<file path="config.mk">
export PLATFORM = ihp-sg13g2
export DESIGN_NAME = alarm_ring_ctrl
export DESIGN_NICKNAME = d
export VERILOG_FILES = /design/src/rtl/alarm_ring_ctrl_pkg.sv /design/src/rtl/alarm_ring_ctrl_bcd_min_add.sv /design/src/rtl/alarm_ring_ctrl.sv
export SDC_FILE = /design/constraint.sdc
export NUM_CORES = 1
export LEC_CHECK = 0
export ABC_AREA = 1
export BUFFER_PORTS_ARGS = -buffer_cell sg13g2_buf_2
export CAP_MARGIN = 20
export CORE_MARGIN = 20
export CORE_UTILIZATION = 55
export DETAILED_ROUTE_END_ITERATION = 8
export PLACE_DENSITY = 0.78
export RECOVER_POWER = 50
export SLEW_MARGIN = 5
export SYNTH_ARGS = -nofsm -noshare
export SYNTH_HDL_FRONTEND = slang
export SYNTH_SLANG_ARGS = --single-unit
</file>
<file path="constraint.sdc">
create_clock -name clk -period 2.2 [get_ports clk]
set_input_delay 0.44 -clock clk [delete_from_list [all_inputs] [get_ports clk]]
set_output_delay 0.44 -clock clk [all_outputs]
set_load 0.02 [all_outputs]
</file>
<file path="src/rtl/alarm_ring_ctrl_pkg.sv">
// Shared types for the alarm service blocks:
// FSM encodings, BCD mm:ss field offsets and widths.
package alarm_ring_ctrl_pkg;

  localparam int TIME_W = 16;
  localparam int RING_W = 7;

  localparam int MIN_TENS_LSB  = 12;
  localparam int MIN_UNITS_LSB = 8;
  localparam int SEC_TENS_LSB  = 4;
  localparam int SEC_UNITS_LSB = 0;

  typedef logic [TIME_W-1:0] bcd_time_t;

  typedef enum logic [1:0] {
    ST_IDLE    = 2'd0,
    ST_ARMED   = 2'd1,
    ST_RINGING = 2'd2,
    ST_SNOOZE  = 2'd3
  } ring_state_e;

endpackage

</file>
<file path="src/rtl/alarm_ring_ctrl_bcd_min_add.sv">
// BCD minute adder: adds 1..9 minutes to mm:ss,
// seconds kept, minutes wrap 59 -> 00.
module bcd_min_add
  import alarm_ring_ctrl_pkg::*;
(
  input  bcd_time_t  time_i,
  input  logic [3:0] incr_i,
  output bcd_time_t  time_o
);

  logic [4:0] u_sum;
  logic       carry;
  logic [3:0] u_res;
  logic [3:0] t_sum;
  logic [3:0] t_res;

  always_comb begin
    u_sum = {1'b0, time_i[MIN_UNITS_LSB +: 4]}
          + {1'b0, incr_i};
    carry = (u_sum >= 5'd10);
    u_res = carry ? (u_sum[3:0] - 4'd10) : u_sum[3:0];
    t_sum = time_i[MIN_TENS_LSB +: 4] + {3'b000, carry};
    t_res = (t_sum >= 4'd6) ? (t_sum - 4'd6) : t_sum;
    time_o = {t_res, u_res, time_i[SEC_TENS_LSB +: 4],
              time_i[SEC_UNITS_LSB +: 4]};
  end

endmodule

</file>
<file path="src/rtl/alarm_ring_ctrl.sv">
// Alarm ring controller: arms on an alarm load, rings on
// time match, handles dismiss / snooze and auto-stop.
module alarm_ring_ctrl
  import alarm_ring_ctrl_pkg::*;
#(
  parameter int RING_SECONDS = 30,
  parameter int SNOOZE_MIN   = 1
) (
  input  logic        clk,
  input  logic        resetn,
  input  logic        arm_en,
  input  logic        alarm_load,
  input  logic [15:0] alarm_in,
  input  logic [15:0] cur_time,
  input  logic        tick_1hz,
  input  logic        push_c,
  input  logic        push_u,
  output logic        ringing,
  output logic [15:0] led,
  output logic [15:0] target,
  output logic [1:0]  state
);

  localparam logic [RING_W-1:0] RING_INIT =
    RING_W'(RING_SECONDS);
  localparam logic [RING_W-1:0] CNT_ONE = RING_W'(1);
  localparam logic [3:0] SNZ_INC = 4'(SNOOZE_MIN);

  ring_state_e       state_q, state_d;
  bcd_time_t         alarm_q, alarm_d;
  bcd_time_t         target_q, target_d;
  bcd_time_t         led_q, led_d;
  logic              ring_q, ring_d;
  logic              load_q, load_d;
  logic              loaded_q, loaded_d;
  logic [RING_W-1:0] cnt_q, cnt_d;

  bcd_time_t snz_time;
  logic      load_rise;
  logic      hit;

  bcd_min_add u_snz (
    .time_i (cur_time),
    .incr_i (SNZ_INC),
    .time_o (snz_time)
  );

  assign load_rise = alarm_load & ~load_q;
  assign hit = tick_1hz & (cur_time == target_q);

  always_comb begin
    state_d  = state_q;
    alarm_d  = alarm_q;
    target_d = target_q;
    led_d    = led_q;
    ring_d   = ring_q;
    loaded_d = loaded_q;
    cnt_d    = cnt_q;
    load_d   = alarm_load;

    if (load_rise) begin
      alarm_d  = alarm_in;
      target_d = alarm_in;
      loaded_d = 1'b1;
      ring_d   = 1'b0;
      led_d    = '0;
      cnt_d    = '0;
      state_d  = arm_en ? ST_ARMED : ST_IDLE;
    end else if (!arm_en) begin
      state_d = ST_IDLE;
      ring_d  = 1'b0;
      led_d   = '0;
      cnt_d   = '0;
    end else begin
      unique case (state_q)
        ST_IDLE: begin
          if (loaded_q) begin
            state_d  = ST_ARMED;
            target_d = alarm_q;
          end
        end
        ST_ARMED: begin
          if (hit) begin
            state_d = ST_RINGING;
            ring_d  = 1'b1;
            led_d   = '1;
            cnt_d   = RING_INIT;
          end
        end
        ST_SNOOZE: begin
          if (push_c) begin
            state_d  = ST_ARMED;
            target_d = alarm_q;
          end else if (hit) begin
            state_d = ST_RINGING;
            ring_d  = 1'b1;
            led_d   = '1;
            cnt_d   = RING_INIT;
          end
        end
        ST_RINGING: begin
          // buttons outrank a coincident tick
          if (push_c) begin
            state_d  = ST_ARMED;
            target_d = alarm_q;
            ring_d   = 1'b0;
            led_d    = '0;
            cnt_d    = '0;
          end else if (push_u) begin
            state_d  = ST_SNOOZE;
            target_d = snz_time;
            ring_d   = 1'b0;
            led_d    = '0;
            cnt_d    = '0;
          end else if (tick_1hz) begin
            cnt_d = cnt_q - CNT_ONE;
            led_d = ~led_q;
            if (cnt_q <= CNT_ONE) begin
              state_d  = ST_ARMED;
              target_d = alarm_q;
              ring_d   = 1'b0;
              led_d    = '0;
              cnt_d    = '0;
            end
          end
        end
        default: state_d = ST_IDLE;
      endcase
    end
  end

  always_ff @(posedge clk or negedge resetn) begin
    if (!resetn) begin
      state_q  <= ST_IDLE;
      alarm_q  <= '0;
      target_q <= '0;
      led_q    <= '0;
      ring_q   <= 1'b0;
      load_q   <= 1'b0;
      loaded_q <= 1'b0;
      cnt_q    <= '0;
    end else begin
      state_q  <= state_d;
      alarm_q  <= alarm_d;
      target_q <= target_d;
      led_q    <= led_d;
      ring_q   <= ring_d;
      load_q   <= load_d;
      loaded_q <= loaded_d;
      cnt_q    <= cnt_d;
    end
  end

  assign ringing = ring_q;
  assign led     = led_q;
  assign target  = target_q;
  assign state   = state_q;

endmodule
</file>
---- Word-level counts from Yosys, hierarchy flattened ----
Index checks and enable logic that the tools add are counted.
W data, S select, Z words.
storage, ports and cells
  bits in registers ....................... 60
  latch bits .............................. 0
  RAM bits ................................ 0
  ROM bits ................................ 0
  input bits .............................. 39
  output and inout bits ................... 35
  logic and storage cells ................. 89
  memories ................................ 0
cells by class
  $add $sub $neg .......................... 5
  multipliers ............................. 0
  div/mod/pow operators ................... 0
  order comparisons ....................... 3
  eq/ne operators ......................... 13
  shift operators ......................... 0
  muxes and demuxes ....................... 49
  bitwise gates (word level) .............. 4
  reduce and logical (&&, ||, !) cells .... 7
operators with widths
  kind                   number
  $mux W16               16
  $pmux W16 S3           2
  $mux W7                8
  $pmux W7 S3            1
  $mux W2                9
  $eq A16 B16 Y1         1
  $not A16 Y16           1
  $ne A6 B6 Y1 const B   2
  $ne A5 B5 Y1 const B   2
  $mux W1                9
  $mux W4                2
  $ne A4 B4 Y1 const B   2
  $pmux W2 S4            1
  $le A7 B1 Y1 const B   1
  $sub A7 B1 Y7 const B  1
  $ne A3 B3 Y1 const B   2
  $reduce_and A3 Y1      2
  $reduce_and A6 Y1      1
  $add A4 B1 Y5 const B  1
  $ge A5 B4 Y1 const B   1
  $ne A5 B1 Y1 const B   1
  $add A4 B1 Y4          1
  $eq A2 B2 Y1 const B   2
  $ge A4 B3 Y1 const B   1
  10 further kinds       11

---- Longest topological paths before layout ----
Gate-level depths: netlist of the first run.
  depth in word-level cells ............... 10
  depth in mapped cells ................... 12
  mapped depth without buffers ............ 10

---- Cells and area by module ----
Synthesis of the first run repeated with hierarchy kept, for this count alone.
second synthesis, totals
  cells, all modules ...................... 568
  area total of the unflattened synthesis .. 7263.0 µm²
modules (own cells, without submodules)
  module           instances  cells each  area each (µm²)  seq. area each (µm²)
  alarm_ring_ctrl  1          513         6751.3           2939.3
  bcd_min_add      1          55          511.7            0.0

---- Worst setup path before layout of the first run ----
Ideal clock, no wire load.
  path kind ............................... in2reg
  from .................................... in cur_time[11]
  to ...................................... reg led_q[10], in the netlist led[10]
  library setup time ...................... 0.118 ns
  arrival time ............................ 1.241 ns
  data required time ...................... 2.082 ns
  slack ................................... 0.841 ns
  cell stages on the path ................. 9
  path buffers ............................ 3
  path through ............................ buf_2 xnor2_1 nand3_1 nor3_1 nand3_1 buf_2 buf_1 nand3_1 nand2_2
on the way
  longest elaborated chain between the ends .. 7
ends and longest elaborated chain
  element                     line                    text
  start: declaration          alarm_ring_ctrl.sv:14   input logic [15:0] cur_time,
  $eq A16 B16 Y1 (*)          alarm_ring_ctrl.sv:49   assign hit = tick_1hz & (cur_time == target_q);
  $and A1 B1 Y1 (*)           alarm_ring_ctrl.sv:49
  $mux W16 (*)                --
  $mux W16                    --
  $pmux W16 S3 (*)            --
  $mux W16 (*) (2 in series)  --
  end signal: assignment      alarm_ring_ctrl.sv:146  led_q <= led_d;
  end: declaration            alarm_ring_ctrl.sv:32   bcd_time_t led_q, led_d;
Every way passes the cells marked *; elsewhere a longest branch is shown, timed or not. The select of a mux whose other input is x is not followed.
A chain may end at the register's enable or synchronous reset.

---- Final worst setup path of the first run ----
  from .................................... reg state_q[1], in the netlist state[1]
  to ...................................... reg led_q[3], in the netlist led[3]
on the way
  longest elaborated chain between the ends .. 4
  elaborated cells on any way between the ends .. 10
  classes of those cells .................. eq/ne (6); mux (3); reduce/logical (1)
ends and longest elaborated chain
  element                                              line                    text
  start: declaration                                   alarm_ring_ctrl.sv:29   ring_state_e state_q, state_d;
  start signal: assignment                             alarm_ring_ctrl.sv:143  state_q <= state_d;
  $eq A2 B2 Y1 / $eq A2 B1 Y1 (equally long branches)  alarm_ring_ctrl.sv:75   unique case (state_q)
  $pmux W16 S3                                         alarm_ring_ctrl.sv:75
  $mux W16                                             alarm_ring_ctrl.sv:69   end else if (!arm_en) begin
  $mux W16                                             alarm_ring_ctrl.sv:61   if (load_rise) begin
Parallel ways exist; a longest one is shown, timed or not.

==> results.py, run 1 <==
metrics = {
    "sta": {
        "worst_slew_pin_slew_ns": 0.263,
        "rsz0062_at_grt": "false",
        "fin_tns_setup_ns": 0,
        "setup_viol": 0,
        "drv_fanout": 1,
        "clock_skew_ns": 0.00664,
        "maxSlewViolCount": 0,
        "fmax_ghz": 0.650,
        "layout_min_cycle_time_ns": 1.54,
        "hold_viol": 0,
        "period_share_pct": 69.9,
        "slew_headroom_pct": 89.5,
    },
    "run": {
        "maxCapViolations": 0,
    },
    "critical_path": {
        "start_kind": "flop",
        "critPathCaptureType": "flop",
        "crit_fanout": 8,
        "crit_type": "flop to flop",
        "cp_slowest_cell": "dfrbpq_1",
        "slowest_delay_ns": 0.25,
        "path_cells": "inv_4, nor2_2, nand3_1, nor2_2, inv_2, o21ai_1, buf_1, buf_1, nand3_1, nand2_2",
        "worst_ep_required_time_ns": 2.42,
        "worst_ep_arrival_time_ns": 1.75,
    },
    "synth": {
        "yosysWarnings": 1,
        "yosysTopAreaCell": "dfrbpq_1",
        "syn_area_um2": 6540,
        "synth.distinct_cells": 26,
        "synth.avg_cell_area_um2": 13.6,
        "synthCells": 479,
        "ys_top_cells_by_area": "dfrbpq_1 (45%), nand2_1 (12%), nand2_2 (6.8%)",
        "synth-seq-cells": 60,
        "syn_nets": 518,
        "yosysSeqAreaShare_pct": 45.0,
        "yosysTopAreaCellShare_pct": 45.0,
    },
    "global_routing": {
        "grt_start_max_net_pins": 17,
        "grt-ovfl-total": 0,
        "grt_first_pass_wirelength_um": 22000,
        "antenna_found_initial": 0,
        "grt_pass1_vias": 3530,
        "grtUsageTotal_pct": 8.90,
    },
    "cells_and_area": {
        "final_nets": 628,
        "n_antenna_cell": 0,
        "layout_common_cells": "nand2_1 (110), buf_2 (67), dfrbpq_1 (60)",
        "area_growth_pct": 17.2,
        "final_cells": 591,
        "layout_commonest_cell": "nand2_1",
        "drive_above_1_share_pct": 22.2,
    },
    "floorplan": {
        "dieArea_um2": 22200,
        "tap_cells": 0,
        "die_h_um": 149,
        "num_rows": 28,
        "die_x_um": 149,
        "core-area_um2": 11500,
        "boundaryPins": 74,
        "initial_utilization_pct": 56.9,
    },
    "place": {
        "dp_hpwl_um": 11100,
        "placedCellCount": 570,
        "gp_congestion": 0.512,
        "io_buffers": 73,
    },
    "cts": {
        "cts.reportedPaths.clkPinSlew_ns": 0.03,
        "post-cts-setup-buffer-count": 0,
        "cts_root_buffer": "buf_4",
        "cts.sinks": 60,
        "cts_hold_buf": 0,
        "clock_latency_ns": 0.34,
        "post_cts_resized": 0,
        "cts_tree": "done",
        "ctsLongestPathBuffers": 2,
        "htreeDepth": 4,
        "cts_buffers": 17,
    },
    "routing": {
        "wl_per_cell_um": 23.5,
        "drcViolationCount": 0,
        "avgViaCountPerCell": 5.86,
        "antenna_left": 0,
        "dr.pass1.iters": 4,
        "wl_um": 13900,
        "drt-initial-drc-count": 182,
        "route.vias.total": 3464,
    },
    "run_status": {
        "violations": "fanout limit",
        "outcome": "complete, but fails checks",
    },
    "power": {
        "ir_drop_mv": 5.37,
        "p_leak_nw": 283,
        "power_density_nw_per_um2": 393,
    },
    "hold_path": {
        "hp-class": "primary input to flop",
    },
}
## critical path: cells and delay by family, from the launching register on
| kind | cells | cell delay (ns) |
|---|---|---|
| AND/OR/NAND/NOR | 5 | 0.52 |
| buffers and inverters | 4 | 0.51 |
| flip-flops | 1 | 0.25 |
| AO/OA/AOI/OAI | 1 | 0.14 |
## where the power goes
part / switching [W] / internal (W)
logic: 0.000279 / 0.000178
registers: 0.0000629 / 0.00162
clock network: 0.000317 / 0.000553
## per-layer routing
| metal | GRT usage [%] | part of all wire, % | wire [um] | up-vias |
|---|---|---|---|---|
| Metal4 | 0.0634 | 4.7 | 651 | 0 |
| Metal3 | 14.1 | 46 | 6340 | 104 |
| Metal2 | 22.4 | 50 | 6880 | 1555 |
| Metal5 | 0 | 0 | 0 | - |
| Metal1 | - | - | - | 1805 |
## flip-flops by register name (all words and copies together), names as in the netlist
signal and cells:
alarm_q 16, led 16, target 16, cnt_q 7
state 2, load_q 1, loaded_q 1, ringing 1
## cells by family after synthesis
| family | synth area share (%) |
|---|---|
| compound gates | 10.8 |
| flops | 45.0 |
| buf+inv | 7.74 |
| mux | 0.555 |
| xor+xnor | 2.44 |
| simple gates | 33.5 |
## final cells by class
cell class	instances	area [um2]
flip-flops and latches	60	2940
multi-input cells	348	3090
clock buffers	17	392
repair buffers	113	942
inverters	49	276
clock inverters	4	21.8
fillers	608	3820
## path summary, 6_finish.rpt
kind | cells after the start | endpoint | from | slack (ns)
max in group asynchronous | 3 | target[3] | resetn | 1.15
max | 10 | led[3] | state[1] | 0.66
min | 1 | load_q | alarm_load | 0.20
min reg2reg | 2 | cnt_q[6] | cnt_q[6] | 0.29
min in group asynchronous | 1 | target[14] | resetn | 0.49
max reg2reg | 10 | led[3] | state[1] | 0.66
## synth_stat cells, drive strengths merged
| library cell | number |
|---|---|
| a21o | 2 |
| a21oi | 10 |
| a22oi | 13 |
| buf | 22 |
| dfrbpq | 60 |
| inv | 49 |
| mux2 | 2 |
| nand2 | 151 |
| nand2b | 8 |
| nand3 | 48 |
| nand3b | 2 |
| nand4 | 2 |
| nor2 | 40 |
| nor2b | 3 |
| nor3 | 7 |
| o21ai | 49 |
| xnor2 | 7 |
| xor2 | 4 |
## per-stage QoR
stage	power, W	cell area (um2)	util, %	worst slack (ns)	hold WS, ns
finish	0.00301	7660	66.7	0.662	0.200
CTS	0.00303	7670	66.8	0.669	0.184
floorplan	0.00197	6540	-	0.841	0.257
global placement	0.00214	7260	63.2	0.480	0.276
global route	0.00313	7660	66.7	0.504	0.181
detailed placement	0.00216	7260	63.2	0.426	0.275
Power figures use the tool's default switching activity.
==> run 2, diff against run 1 <==
- ABC_AREA: 1 -> 0
- CORE_UTILIZATION: 55 -> 50
- PLACE_DENSITY: 0.78 -> 0.76
- clock period: 2.2 -> 1.27 ns (I/O delays scaled with it)
==> run 2 against run 1 <==
Effect of this change: the flow still finishes with violations (fanout limit); sequential share of layout area fell by 0.17 points; flip-flop and latch count unchanged; non-clock buffer count is 30 higher; first-iteration DRC count rose by 8.2%; maximum frequency rose by 25%; critical path depth decreased by 2; global-route usage shrank 1.3 points; cell count is 18% lower; worst hold slack worse by 0.11 ns; clock skew up 0.0029 ns; sequential power up 72%; die area is 0.13% higher.
==> results.py, run 2 <==
metrics = {
    "synth": {
        "synth-seq-cells": 60,
        "yosysTopAreaCell": "dfrbpq_1",
        "ys_top_cells_by_count": "dfrbpq_1 (60), a21oi_1 (45), mux2_1 (45)",
        "yosysSeqAreaShare_pct": 49.4,
        "synth.area.mux_share_pct": 13.7,
        "synth_comb_area_leader": "simple AND/OR/NAND/NOR gates",
        "synth-compound-area-share_pct": 12.7,
        "yosysWarnings": 1,
        "ys_top_cells_by_area": "dfrbpq_1 (49%), mux2_1 (14%), a21oi_1 (6.9%)",
        "yosysTopAreaCellShare_pct": 49.4,
        "synthFlopType": "dfrbpq_1",
        "syn_area_um2": 5950,
        "synth.avg_cell_area_um2": 17.6,
        "synth_xor_area_share_pct": 4.15,
        "synth-simple-area-share_pct": 14.1,
        "synthCells": 338,
        "synth_most_common_cell": "dfrbpq_1",
        "syn_nets": 377,
        "synth.distinct_cells": 33,
    },
    "cells_and_area": {
        "final_nets": 523,
        "layout_common_cells": "buf_2 (78), dfrbpq_1 (56), buf_1 (53)",
        "seqCellArea_um2": 2950,
        "n_antenna_cell": 0,
        "area_growth_pct": 29.6,
        "n_fill_cell": 571,
        "multi_input_area_um2": 2750,
        "layout_commonest_cell": "buf_2",
        "drive_above_1_share_pct": 27.0,
        "final_cells": 486,
    },
    "power": {
        "total_power_w": 0.00522,
        "power_density_nw_per_um2": 676,
        "p_leak_nw": 289,
        "ir_drop_mv": 9.73,
    },
    "sta": {
        "hold_viol": 0,
        "setup_viol": 0,
        "period_share_pct": 96.6,
        "slew_headroom_pct": 89.0,
        "fmax_ghz": 0.815,
        "worst_slack_ns": 0.0435,
        "clock_skew_ns": 0.00957,
        "worst_slew_pin_slew_ns": 0.275,
        "rsz0062_at_grt": "true",
        "drv_fanout": 1,
        "maxSlewViolCount": 0,
        "layout_min_cycle_time_ns": 1.23,
        "whs_ns": 0.0928,
    },
    "critical_path": {
        "regToRegStartpoint": "target[8]",
        "start_kind": "flop",
        "cp-startpoint": "target[8]",
        "r2r_cells": 8,
        "slowest_delay_ns": 0.20,
        "crit_type": "flop to flop",
        "worst_ep_arrival_time_ns": 1.43,
        "crit_fanout": 5,
        "path_cells": "xnor2_1, nand4_1, nor3_2, buf_2, a21oi_2, buf_1, a21o_1, a22oi_1",
        "critPathCaptureType": "flop",
        "cp_slowest_cell": "dfrbpq_2",
        "worst_ep_required_time_ns": 1.48,
    },
    "routing": {
        "dr_wl_metal4_um": 426,
        "wl_um": 12400,
        "antenna_left": 0,
        "wl_per_cell_um": 25.6,
        "avgViaCountPerCell": 5.94,
        "drcViolationCount": 0,
        "drt-initial-drc-count": 197,
        "wl_metal3_um": 5140,
        "route.vias.total": 2886,
        "wl_metal2_um": 6870,
        "dr.pass1.iters": 4,
    },
    "place": {
        "placedCellCount": 456,
        "gp_congestion": 0.541,
        "dp_hpwl_um": 9530,
        "io_buffers": 73,
        "pre_cts_slack_ns": -0.166,
    },
    "global_routing": {
        "grt_pass1_vias": 2873,
        "grt_first_pass_wirelength_um": 18500,
        "antenna_found_initial": 0,
        "grtUsageTotal_pct": 7.59,
        "grt_start_max_net_pins": 17,
        "grt-ovfl-total": 0,
    },
    "cts": {
        "cts_buffers": 17,
        "cts_tree": "done",
        "ctsLongestPathBuffers": 2,
        "clock_latency_ns": 0.34,
        "cts.sinks": 60,
        "cts_root_buffer": "buf_4",
        "htreeDepth": 4,
        "cts.reportedPaths.clkPinSlew_ns": 0.03,
    },
    "floorplan": {
        "die_h_um": 149,
        "core-area_um2": 11500,
        "initial_utilization_pct": 51.8,
        "tap_cells": 0,
        "boundaryPins": 74,
        "num_rows": 28,
        "die_x_um": 149,
        "dieArea_um2": 22200,
    },
    "run_status": {
        "outcome": "complete, but fails checks",
        "violations": "fanout limit",
    },
    "hold_path": {
        "holdPathStages": 2,
        "hp-class": "primary input to flop",
        "hold_path.startpoint": "arm_en",
    },
    "run": {
        "maxCapViolations": 0,
    },
}
[run 2: logic make-up (layout without fill, tap and decap cells)]
kind of cell,Yosys count,in the layout
xor+xnor,17,17
mux,45,45
compound gates,79,79
simple gates,91,91
buf+inv,46,194
flops,60,60
[run 2: timing repair]
item | 4_1_cts | 5_1_grt
gates resized for setup | 0 | 30
endpoints found under the hold margin | 0 | 1
hold buffers | 0 | 1
setup endpoints to repair | 0 | 31
setup buffers | 0 | 8
[run 2: cell type report]
type / count / area share [%]
Inverter: 30 / 2.12
Sequential cell: 60 / 38.2
Timing Repair Buffer: 143 / 18.6
Multi-Input combinational cell: 232 / 35.7
Clock buffer: 17 / 5.08
Clock inverter: 4 / 0.282
[run 2: worst paths after layout]
kind                                to  slack, ns
hold / removal                state[0]       0.09
min in group asynchronous   target[13]       0.25
hold reg to reg            alarm_q[13]       0.28
setup / recovery              cnt_q[1]       0.04
setup reg to reg              cnt_q[1]       0.04
max in group asynchronous       led[2]       0.51
[run 2: where the power goes]
part           internal, W  total, W  switching, W
Sequential         0.00280   0.00290     0.0000958
Clock             0.000957   0.00149      0.000533
Combinational     0.000418  0.000827      0.000409
Total              0.00418   0.00522       0.00104
[run 2: layer usage]
layer   vias to the layer above  GRT usage [%]  share of wire (%)
Metal4                        0              0                3.4
Metal1                     1506              -                  -
Metal3                       81           11.4                 41
Metal2                     1299           20.0                 55
Metal5                        -              0                  0
[run 2: metrics by stage]
step	setup TNS, ns	util (%)	instance area (um2)
after floorplan	0	-	5950
after global placement	-0.726	61.2	7030
after detailed placement	-1.30	61.2	7030
after CTS	0	64.8	7440
after global routing	-0.740	67.2	7710
final	0	67.2	7710
[run 2: worst max-delay path: cells and delay by family, from the launching register on]
kind                   cells  cell delay, ns
buffers and inverters      2            0.21
AND/OR/NAND/NOR            2            0.30
AO/OA/AOI/OAI              3            0.28
XOR/XNOR                   1            0.13
flip-flops                 1            0.20
==> run 3, diff against run 2 <==
- SETUP_SLACK_MARGIN: unset -> 0.15
==> run 3 against run 2 <==
Effect of this change: the run still ends with fanout limit unresolved; combinational power barely moved; flip-flop and latch count stayed put; critical path type unchanged; largest power group unchanged; cell count up 1.2%; first-iteration DRC count down 34%; via count fell by 0.24%; global-route usage increased by 0.20 points; maximum frequency down 0.12%.
==> results.py, run 3 (synthesized netlist as in run 2, its figures left out) <==
metrics = {
    "cells_and_area": {
        "layout_commonest_cell": "buf_2",
        "drive_above_1_share_pct": 29.9,
        "final_util_pct": 67.9,
        "n_antenna_cell": 0,
        "layout_common_cells": "buf_2 (80), buf_1 (57), dfrbpq_1 (52)",
        "final_nets": 518,
        "area_growth_pct": 30.9,
        "final_cells": 492,
    },
    "run_status": {
        "outcome": "complete, but fails checks",
        "violations": "fanout limit",
    },
    "cts": {
        "cts_root_buffer": "buf_4",
        "cts_buffers": 17,
        "cts_tree": "done",
        "cts.sinks": 60,
        "cts.reportedPaths.clkPinSlew_ns": 0.03,
        "htreeDepth": 4,
        "ctsLongestPathBuffers": 2,
        "clock_latency_ns": 0.33,
        "cts_hold_buf": 0,
    },
    "hold_path": {
        "hp-class": "primary input to flop",
        "hold_path.startpoint": "alarm_load",
        "holdPathStages": 1,
    },
    "critical_path": {
        "worst_ep_required_time_ns": 1.46,
        "crit_fanout": 7,
        "crit_type": "flop to flop",
        "r2r_cells": 7,
        "critPathCaptureType": "flop",
        "worst_ep_arrival_time_ns": 1.42,
        "start_kind": "flop",
        "regToRegStartpoint": "state[0]",
        "cp-startpoint": "state[0]",
    },
    "floorplan": {
        "tap_cells": 0,
        "die_h_um": 149,
        "dieArea_um2": 22200,
        "boundaryPins": 74,
        "core-area_um2": 11500,
        "num_rows": 28,
        "initial_utilization_pct": 51.8,
        "die_x_um": 149,
    },
    "sta": {
        "fin_tns_setup_ns": 0,
        "rsz0062_at_grt": "true",
        "period_share_pct": 96.7,
        "setup_viol": 0,
        "fmax_ghz": 0.814,
        "layout_min_cycle_time_ns": 1.23,
        "hold_viol": 0,
        "slew_headroom_pct": 87.7,
        "maxSlewViolCount": 0,
        "clock_skew_ns": 0.00492,
        "worst_slew_pin_slew_ns": 0.309,
        "drv_fanout": 1,
        "worst_slack_ns": 0.0421,
    },
    "place": {
        "io_buffers": 73,
        "placedCellCount": 448,
        "gp_congestion": 0.553,
        "pre_cts_slack_ns": -0.0533,
        "dp_hpwl_um": 9140,
    },
    "routing": {
        "route.vias.total": 2879,
        "drt-initial-drc-count": 131,
        "wl_um": 12600,
        "antenna_left": 0,
        "drcViolationCount": 0,
        "wl_per_cell_um": 25.5,
        "avgViaCountPerCell": 5.85,
        "dr.pass1.iters": 4,
    },
    "global_routing": {
        "grt_first_pass_wirelength_um": 19200,
        "grtUsageTotal_pct": 7.79,
        "grt-ovfl-total": 0,
        "grt_pass1_vias": 3023,
        "antenna_found_initial": 0,
        "grt_start_max_net_pins": 17,
    },
    "run": {
        "maxCapViolations": 0,
    },
    "power": {
        "power_density_nw_per_um2": 688,
        "p_leak_nw": 286,
        "ir_drop_mv": 5.48,
    },
}
run 3: cell count changes in the layout (fill, tap and decap cells not counted), sizes merged:
cell,delta
buf,+7
dlygate4sd3,-1
run 3: final cells by class:
cell class,count,area (um2)
Timing Repair Buffer,138,1370
Fill cell,559,3690
Clock inverter,4,21.8
Inverter,30,163
Clock buffer,28,472
Sequential cell,60,2950
Multi-Input combinational cell,232,2810
run 3: metal layers:
layer | wire, um | track usage, % | up-vias
Metal5 | 14 | 0 | -
Metal4 | 264 | 0 | 2
Metal1 | - | - | 1508
Metal2 | 6810 | 20.1 | 1325
Metal3 | 5460 | 12.0 | 44
run 3: path summary, 6_finish.rpt:
kind                                   end  slack [ns]
worst min register to register    cnt_q[6]        0.30
max in group asynchronous        target[6]        0.44
worst min-delay path                load_q        0.04
worst max-delay path              cnt_q[1]        0.04
min in group asynchronous       target[15]        0.27
worst max register to register    cnt_q[1]        0.04
run 3: report_power, final:
| part | internal, W | switching [W] |
|---|---|---|
| Sequential | 0.00280 | 0.0000984 |
| Combinational | 0.000415 | 0.000411 |
| Clock | 0.00105 | 0.000579 |
run 3: per-stage QoR:
| stage | hold slack [ns] | power (W) | instance area, um2 |
|---|---|---|---|
| 2_1_floorplan | 0.260 | 0.00337 | 6020 |
| 4_1_cts | 0.0244 | 0.00537 | 7710 |
| 3_5_place_dp | 0.281 | 0.00369 | 6980 |
| 6_report | 0.0448 | 0.00536 | 7790 |
| 3_3_place_gp | 0.273 | 0.00367 | 6980 |
| 5_1_grt | 0.0285 | 0.00557 | 7790 |
run 3: what timing repair did:
action | CTS | global route
setup buffers | 9 | 3
setup endpoints to repair | 37 | 42
pin swaps | 27 | 13
gates resized for setup | 21 | 14
run 3: critical path, stage by stage, from the launching register on:
cell and delay [ns]:
dfrbpq_2 0.23, inv_1 0.07, nor4_2 0.16, and4_1 0.20, a21oi_2 0.12, buf_2 0.11
a21o_1 0.11, a22oi_1 0.08
